File: config.mk
export PLATFORM = asap7
export DESIGN_NAME = core_port_scheduler
export DESIGN_NICKNAME = d
export VERILOG_FILES = /design/src/rtl/core_port_scheduler.sv
export SDC_FILE = /design/constraint.sdc
export NUM_CORES = 1
export LEC_CHECK = 0
export ABC_AREA = 0
export BUFFER_PORTS_ARGS = -buffer_cell BUFx4_ASAP7_75t_R
export CORE_ASPECT_RATIO = 0.6
export CORE_MARGIN = 1.2
export CORE_UTILIZATION = 47
export CORNER = BC
export DETAILED_ROUTE_END_ITERATION = 10
export GPL_ROUTABILITY_DRIVEN = 0
export HOLD_SLACK_MARGIN = 2.0
export PLACE_DENSITY = 0.75
export RECOVER_POWER = 50
export SLEW_MARGIN = 20
export SYNTH_ARGS = -nofsm -noshare
export SYNTH_HDL_FRONTEND = slang
export SYNTH_SLANG_ARGS = --single-unit
File: constraint.sdc
# times in ps, capacitances in fF
create_clock -name clk -period 410 [get_ports clk]
set_input_delay 20.5 -clock clk [delete_from_list [all_inputs] [get_ports clk]]
set_output_delay 20.5 -clock clk [all_outputs]
set_load 0.5 [all_outputs]
File: src/rtl/core_port_scheduler.sv
// core_port_scheduler: arbitrates inject/eject tokens onto the shared Hamming codec and tracks router credits.
// Define SCHED_STATS_EN to add per-direction delivery counters with a synchronous clear.
module core_port_scheduler #(
    parameter int CREDITS = 4,
    parameter int TIMEOUT = 16
) (
    input  logic        clk,
    input  logic        rst_n,
    input  logic        inj_valid,
    output logic        inj_ready,
    input  logic        ej_valid,
    output logic        ej_ready,
    output logic        codec_start,
    output logic        codec_mode,
    input  logic        codec_done,
    output logic        rtr_valid,
    input  logic        rtr_ready,
    output logic        bkt_valid,
    input  logic        bkt_ready,
    input  logic        credit_ret,
    output logic [3:0]  credits,
`ifdef SCHED_STATS_EN
    input  logic        stats_clr,
    output logic [15:0] inj_count,
    output logic [15:0] ej_count,
`endif
    output logic        err_timeout
);
    localparam logic [3:0] CRED_MAX = 4'(CREDITS);
    localparam logic [7:0] TMO      = 8'(TIMEOUT);

    typedef enum logic [1:0] {IDLE, GRANT, BUSY, DELIVER} state_t;

    state_t     state, state_nxt;
    logic       sel, sel_nxt;
    logic       last_grant, last_nxt;
    logic [7:0] cnt, cnt_nxt;
    logic [3:0] credits_nxt;
    logic       err_nxt;
    logic       inj_elig, delivered, rtr_fire;

    // sel: 0 = inject/encode, 1 = eject/decode
    assign inj_elig  = inj_valid && (credits != 4'd0);
    assign delivered = (state == DELIVER) && (sel ? bkt_ready : rtr_ready);
    assign rtr_fire  = delivered && !sel;

    always_comb begin
        state_nxt   = state;
        sel_nxt     = sel;
        last_nxt    = last_grant;
        cnt_nxt     = cnt;
        err_nxt     = err_timeout;
        inj_ready   = 1'b0;
        ej_ready    = 1'b0;
        codec_start = 1'b0;
        codec_mode  = (state != IDLE) && sel;
        rtr_valid   = (state == DELIVER) && !sel;
        bkt_valid   = (state == DELIVER) && sel;
        case (state)
            IDLE: begin
                if (inj_elig || ej_valid) begin
                    state_nxt = GRANT;
                    sel_nxt   = (inj_elig && ej_valid) ? !last_grant : ej_valid;
                end
            end
            GRANT: begin
                inj_ready   = !sel;
                ej_ready    = sel;
                codec_start = 1'b1;
                last_nxt    = sel;
                cnt_nxt     = 8'd1;
                state_nxt   = BUSY;
            end
            BUSY: begin
                cnt_nxt = cnt + 8'd1;
                // done on the timeout cycle still completes the transaction
                if (codec_done) begin
                    state_nxt = DELIVER;
                end else if (cnt == TMO) begin
                    state_nxt = IDLE;
                    err_nxt   = 1'b1;
                end
            end
            DELIVER: begin
                if (delivered) state_nxt = IDLE;
            end
            default: state_nxt = IDLE;
        endcase
    end

    assign credits_nxt = (rtr_fire && credit_ret) ? credits :
                         rtr_fire ? credits - 4'd1 :
                         (credit_ret && credits < CRED_MAX) ? credits + 4'd1 : credits;

    always_ff @(posedge clk or negedge rst_n) begin
        if (!rst_n) begin
            state       <= IDLE;
            sel         <= 1'b0;
            last_grant  <= 1'b1;
            cnt         <= 8'd0;
            credits     <= CRED_MAX;
            err_timeout <= 1'b0;
        end else begin
            state       <= state_nxt;
            sel         <= sel_nxt;
            last_grant  <= last_nxt;
            cnt         <= cnt_nxt;
            credits     <= credits_nxt;
            err_timeout <= err_nxt;
        end
    end

`ifdef SCHED_STATS_EN
    always_ff @(posedge clk or negedge rst_n) begin
        if (!rst_n) begin
            inj_count <= 16'd0;
            ej_count  <= 16'd0;
        end else if (stats_clr) begin
            inj_count <= 16'd0;
            ej_count  <= 16'd0;
        end else if (delivered) begin
            inj_count <= inj_count + {15'd0, !sel};
            ej_count  <= ej_count + {15'd0, sel};
        end
    end
`endif
endmodule

==> reports/qor.csv, run 1 <==
metric,value,unit
"flops & latches, synth",17,
H-tree depth,1,
f_max,4.018,GHz
status,finished clean,
Synth area leader,DFFASRHQNx1,
cell row count,15,
DRC Markers,0,
minimum clock period,248.9,ps
root buffer cell,BUFx2,
LEAKAGE,9.786,nW
"Max FO, Critical Path",14,
Routed Antenna Nets,0,
synthesized area,15.24,um2
Min-Delay Path Class,input pin to flop,
io pins,19,
ANT cells,0,
fin cells,185,
startpoint types,flop,
Tot Pwr,324.5,uW
Via density,6.659,
M4 wire len,39,um
largest net degree at the start of global routing,18,
first drt pass iteration count,3,
wire length on M2,115,um
Max Used Layer,M5,
drt wl/cell,1.638,um
critical path type,flop to output port,
"CTS clk-pin slew, worst paths",22,ps
CTS tree,done,
CP arrival,228,ps
Final Slew Violations,0,
"Seq/Total Area, Yosys",0.4230,
core area,29.52,um2
Longest Clk Path Bufs,2,
commonest cells in the synthesized netlist,"25 x INVx1, 17 x DFFASRHQNx1, 9 x AO21x1",
worst endpoint required time,390,ps
Max-slew headroom,0.7011,
total gr overflow,0,
RSZ-0062 raised after global routing,false,
sequential cell area,6.444,um2
routed vias,1232,
Yosys top cell area share,0.4230,
Initial Util,0.5161,
crit-path most repeated cell,INVx1,
"Top FF cell, synth",DFFASRHQNx1,
DRT Wirelength,303,um
CP Capture Type,output port,
post-synthesis cell type count,26,
footprint of the multi-input gates,7.290,um2
largest vdd supply drop,3.665,mV
# fillers,152,
Final Hold Viols,0,
vias in the first global route,1070,
worst-margin pin slew,95.63,ps
Slowest cell on crit path,DFFASRHQNx1,
die width,9.750,um
synth top area cells,"DFFASRHQNx1 42%, INVx1 7.2%, AO21x1 5.2%",
PwrDens,17050,nW/um2
port buffer count,18,
total CTS buffers,3,
Post-Syn Instances,117,
Setup TNS,0,ps
total track usage,0.06033,
Synthesis Warnings,1,
first-pass GRT wire length,499,um
post-DP HPWL,231.1,um
max cap viols,0,
most numerous cell in the Yosys netlist,INVx1,
post-CTS setup buffer count,0,
die area,66.40,um2
synthesized area per cell,0.1302,um2
Setup Viol. Count Final,0,
Die Height,6.810,um
Tcrit/Tclk final,0.6071,
share of cells above drive strength 1,0.2645,
Skew-Pair Late Insertion Delay,34,ps
P&R area growth vs syn,24.88,%
ys async rst share,1.000,
DR WL M3,135,um
critical path cell sequence,INVx1 > NAND2x1 > INVx1 > BUFx4,
number of DRC markers in iteration 0,13,
Nets,165,
Worst Clk Skew,2.948,ps
Sinks on Clock Net,17,
number of placed cells counting well taps,177,
max incr delay on CP,78,ps
## metrics by stage
stage / area [um2] / hold slack, ps / utilization / setup WS (ps)
2_1_floorplan: 15.94 / -5.292 / - / 205.7
3_3_place_gp: 18.28 / 30.04 / 0.6193 / 188.5
3_5_place_dp: 18.28 / 30.13 / 0.6193 / 183.4
4_1_cts: 19.03 / 8.186 / 0.6444 / 164.1
5_1_grt: 19.03 / 8.523 / 0.6444 / 151.4
6_report: 19.03 / 8.889 / 0.6444 / 161.1
## cell type report
cell class                 count  share of cell area
tap                           30             0.04598
timing repair buffer          22              0.1119
clock buffer                   4             0.02375
tie                           17             0.03908
inverter                      25             0.05747
multi-input combinational     70              0.3831
sequential                    17              0.3387
## kinds of logic after synthesis
kind of cell / share of synthesized area
buf+inv: 0.09569
flops: 0.4230
compound gates: 0.2086
fa+ha+maj: 0.01340
other cells: 0.002871
xor+xnor: 0.03158
simple gates: 0.2249
## critical path: cells and delay by family (launching register included)
family / cells / cell delay [ps]
AND/OR/NAND/NOR: 1 / 39
buffers and inverters: 3 / 75
flip-flops: 1 / 78
## worst paths after layout
check | start | end | slack [ps] | depth (start not counted)
max reg2reg | state[1]$_DFFE_PN0P_ | credits[2]$_DFFE_PN1P_ | 180 | 6
min reg2reg | last_grant$_DFFE_PN1P_ | last_grant$_DFFE_PN1P_ | 42 | 1
min | bkt_ready | state[0]$_DFFE_PN0P_ | 9 | 3
max | state[0]$_DFFE_PN0P_ | codec_start | 161 | 4
max in group asynchronous | rst_n | err_timeout$_DFFE_PN0P_ | 353 | 5
min in group asynchronous | rst_n | last_grant$_DFFE_PN1P_ | 14 | 4
## flip-flops by register name, summed over array words and instances (netlist names)
signal / flops
err_timeout: 1
last_grant: 1
cnt: 8
sel: 1
credits: 4
state: 2
## routing by layer
metal	track usage	up-vias
M1	-	455
M5	0.02706	0
M4	0.02205	19
M3	0.1051	97
M2	0.1416	661
M6	0	0
M7	0	-
## timing repair
| item | CTS | global route |
|---|---|---|
| hold buffers | 4 | 0 |
| endpoints found under the hold margin | 17 | 0 |
| resized for setup | 0 | 0 |
## where the power goes
part	internal, mW	switching [mW]	leakage [nW]
clock	0.0263	0.0210	0.359
sequential	0.0817	0.0425	1.92
combinational	0.0829	0.0701	7.50
## layout by cell type (no fill, tap or decap)
master	synthesis	layout
AND3x1	6	6
INVx1	25	25
OR5x1	2	2
TIEHIx1	1	17
XNOR2x2	3	3
BUFx4	0	18
OR4x1	3	3
AO21x1	9	9
OR2x2	2	2
FAx1	1	1
NAND2x1	3	3
OAI21x1	4	4
OA21x2	1	1
AOI21x1	5	5
AO221x1	1	1
NOR2x1	6	6
DFFASRHQNx1	17	17
BUFx2	3	7
AOI211x1	1	1
AND4x1	4	4
OA211x2	4	4
AO21x2	1	1
AND2x2	4	4
AO32x1	3	3
BUFx12	0	1
AND5x1	1	1
OR3x1	6	6
(Power assumes the default switching activity.)
==> inputs of run 2 (changes only) <==
- clock period: 410 -> 255 ps (I/O delays scaled with it)
==> run 2 against run 1 <==
  * Via count is 3.0% lower
  * Non-clock buffer count is 2 higher
  * Sequential power is 35% higher
  * Design area is 0.15% higher
  * Largest cell class unchanged
  * Routed wire length is 0.33% lower
  * Worst hold slack worse by 0.86 ps
==> reports/qor.csv, run 2 (synthesized netlist as in run 1, its figures left out) <==
metric,value,unit,change
Sinks on Clock Net,17,,unchanged
P&R area growth vs syn,25.07,%,
largest net degree at the start of global routing,18,,unchanged
worst reg2reg path startpoint,sel$_DFFE_PN0P_,,
LEAKAGE,9.754,nW,-0.33%
post-CTS setup buffer count,0,,unchanged
first-pass GRT wire length,503,um,+0.80%
biggest regs,"cnt (8), credits (4), state (2)",,
total track usage,0.06092,,+0.0005939
R2R cell count,7,,+1
startpoint types,flop,,
Via density,6.390,,-4.0%
hold path start,codec_done,,
Final Slew Violations,0,,unchanged
post-DP HPWL,241.2,um,+4.4%
H-tree depth,1,,unchanged
io pins,19,,unchanged
number of DRC markers in iteration 0,38,,+25
# fillers,167,,+9.9%
die area,66.40,um2,unchanged
port buffer count,18,,unchanged
die width,9.750,um,unchanged
"CTS clk-pin slew, worst paths",23,ps,about the same
Worst Clk Skew,3.849,ps,+0.9009 ps
routed vias,1195,,-3.0%
Biggest register,cnt,,
CP arrival,198,ps,-31 ps
CTS tree,done,,
RSZ-0062 raised after global routing,false,,
Setup Viol. Count Final,0,,unchanged
Place WS,61.45,ps,-121.9 ps
minimum clock period,210.6,ps,
worst endpoint required time,242,ps,-147 ps
drt wl/cell,1.615,um,-1.4%
RR Endpoint,credits[2]$_DFFE_PN1P_,,
largest vdd supply drop,5.264,mV,+44%
share of cells above drive strength 1,0.2739,,+0.009369
vias in the first global route,1121,,+4.8%
fin worst setup slack,44.44,ps,-116.7 ps
reg2reg setup slack,60,ps,-120 ps
max cap viols,0,,unchanged
first drt pass iteration count,3,,unchanged
DRT Wirelength,302,um,-0.33%
Hold Path End,state[1]$_DFFE_PN0P_,,
cell row count,15,,unchanged
f_max,4.749,GHz,
worst-margin pin slew,58.89,ps,-36.75 ps
Nets,167,,+1.2%
Largest register FFs,8,,unchanged
DRC Markers,0,,unchanged
Max-slew headroom,0.8160,,+0.1148
Initial Util,0.5161,,unchanged
Skew-Pair Late Insertion Delay,34,ps,about the same
Min-Delay Path Class,input pin to flop,,
Hold Crit Depth,4,,+1
Routed Antenna Nets,0,,unchanged
total gr overflow,0,,unchanged
Setup TNS,0,ps,unchanged
root buffer cell,BUFx2,,
Tcrit/Tclk final,0.8257,,
status,finished clean,,
PwrDens,26700,nW/um2,+57%
ANT cells,0,,unchanged
Die Height,6.810,um,unchanged
Final Hold Viols,0,,unchanged
CTS Hold Bufs,3,,-1
most frequent cells in the layout,"25 x INVx1, 18 x BUFx4, 17 x DFFASRHQNx1, 17 x TIEHIx1, 9 x AO21x1",,
critical path type,flop to output port,,
Longest Clk Path Bufs,2,,unchanged
"Max FO, Critical Path",13,,-1
core area,29.52,um2,unchanged
# resized after CTS,0,,unchanged
total CTS buffers,3,,unchanged
CP Capture Type,output port,,
"commonest non-fill, non-tap cell in the layout",INVx1,,
==> run 2: layout make-up <==
cell class                 count  area, um2  area share
timing repair buffer          24      2.318      0.1217
tap                           30     0.8748     0.04591
tie                           17     0.7436     0.03902
clock buffer                   4     0.2916     0.01530
inverter                      25      1.094     0.05738
multi-input combinational     70      7.290      0.3826
sequential                    17      6.444      0.3382
==> run 2: layer usage <==
layer / vias to the layer above / track usage / wire (um)
M1: 458 / - / -
M2: 641 / 0.1399 / 128
M3: 78 / 0.1128 / 131
M4: 18 / 0.02086 / 26
M5: 0 / 0.02429 / 16
M6: 0 / 0 / 0
M7: - / 0 / 0
==> run 2: worst max-delay path, cell delays in order (launching register included) <==
cell and delay (ps):
DFFASRHQNx1 46, BUFx3 24, INVx1 31, NAND2x1 33, INVx1 9, BUFx4 19
==> run 2: worst max path at each step <==
stage,slack [ps],to,startpoint,cells past startpoint
global placement,67,credits[2]$_DFFE_PN1P_,sel$_DFFE_PN0P_,7
CTS,45,codec_start,state[0]$_DFFE_PN0P_,5
global route,35,codec_start,state[0]$_DFFE_PN0P_,5
floorplan,51,credits[2]$_DFFE_PN1P_,sel$_DFFE_PN0P_,7
finish,44,codec_start,state[0]$_DFFE_PN0P_,5
detailed placement,61,credits[2]$_DFFE_PN1P_,sel$_DFFE_PN0P_,7
==> run 2: where the power goes <==
| group | internal (mW) | leakage (nW) | switching, mW |
|---|---|---|---|
| Combinational | 0.143 | 7.66 | 0.146 |
| Clock | 0.0210 | 0.174 | 0.0314 |
| Sequential | 0.131 | 1.92 | 0.0360 |
==> run 2: metrics by stage <==
| step | area [um2] | std cells | utilization | power [mW] | hold WS (ps) |
|---|---|---|---|---|---|
| floorplan | 15.94 | 133 | - | 0.3893 | -13.04 |
| global placement | 18.55 | 180 | 0.6281 | 0.4544 | 22.30 |
| detailed placement | 18.55 | 180 | 0.6281 | 0.4592 | 22.19 |
| CTS | 19.06 | 187 | 0.6454 | 0.5111 | 8.033 |
| global route | 19.06 | 187 | 0.6454 | 0.5335 | 7.315 |
| finish | 19.06 | 187 | 0.6454 | 0.5088 | 8.029 |
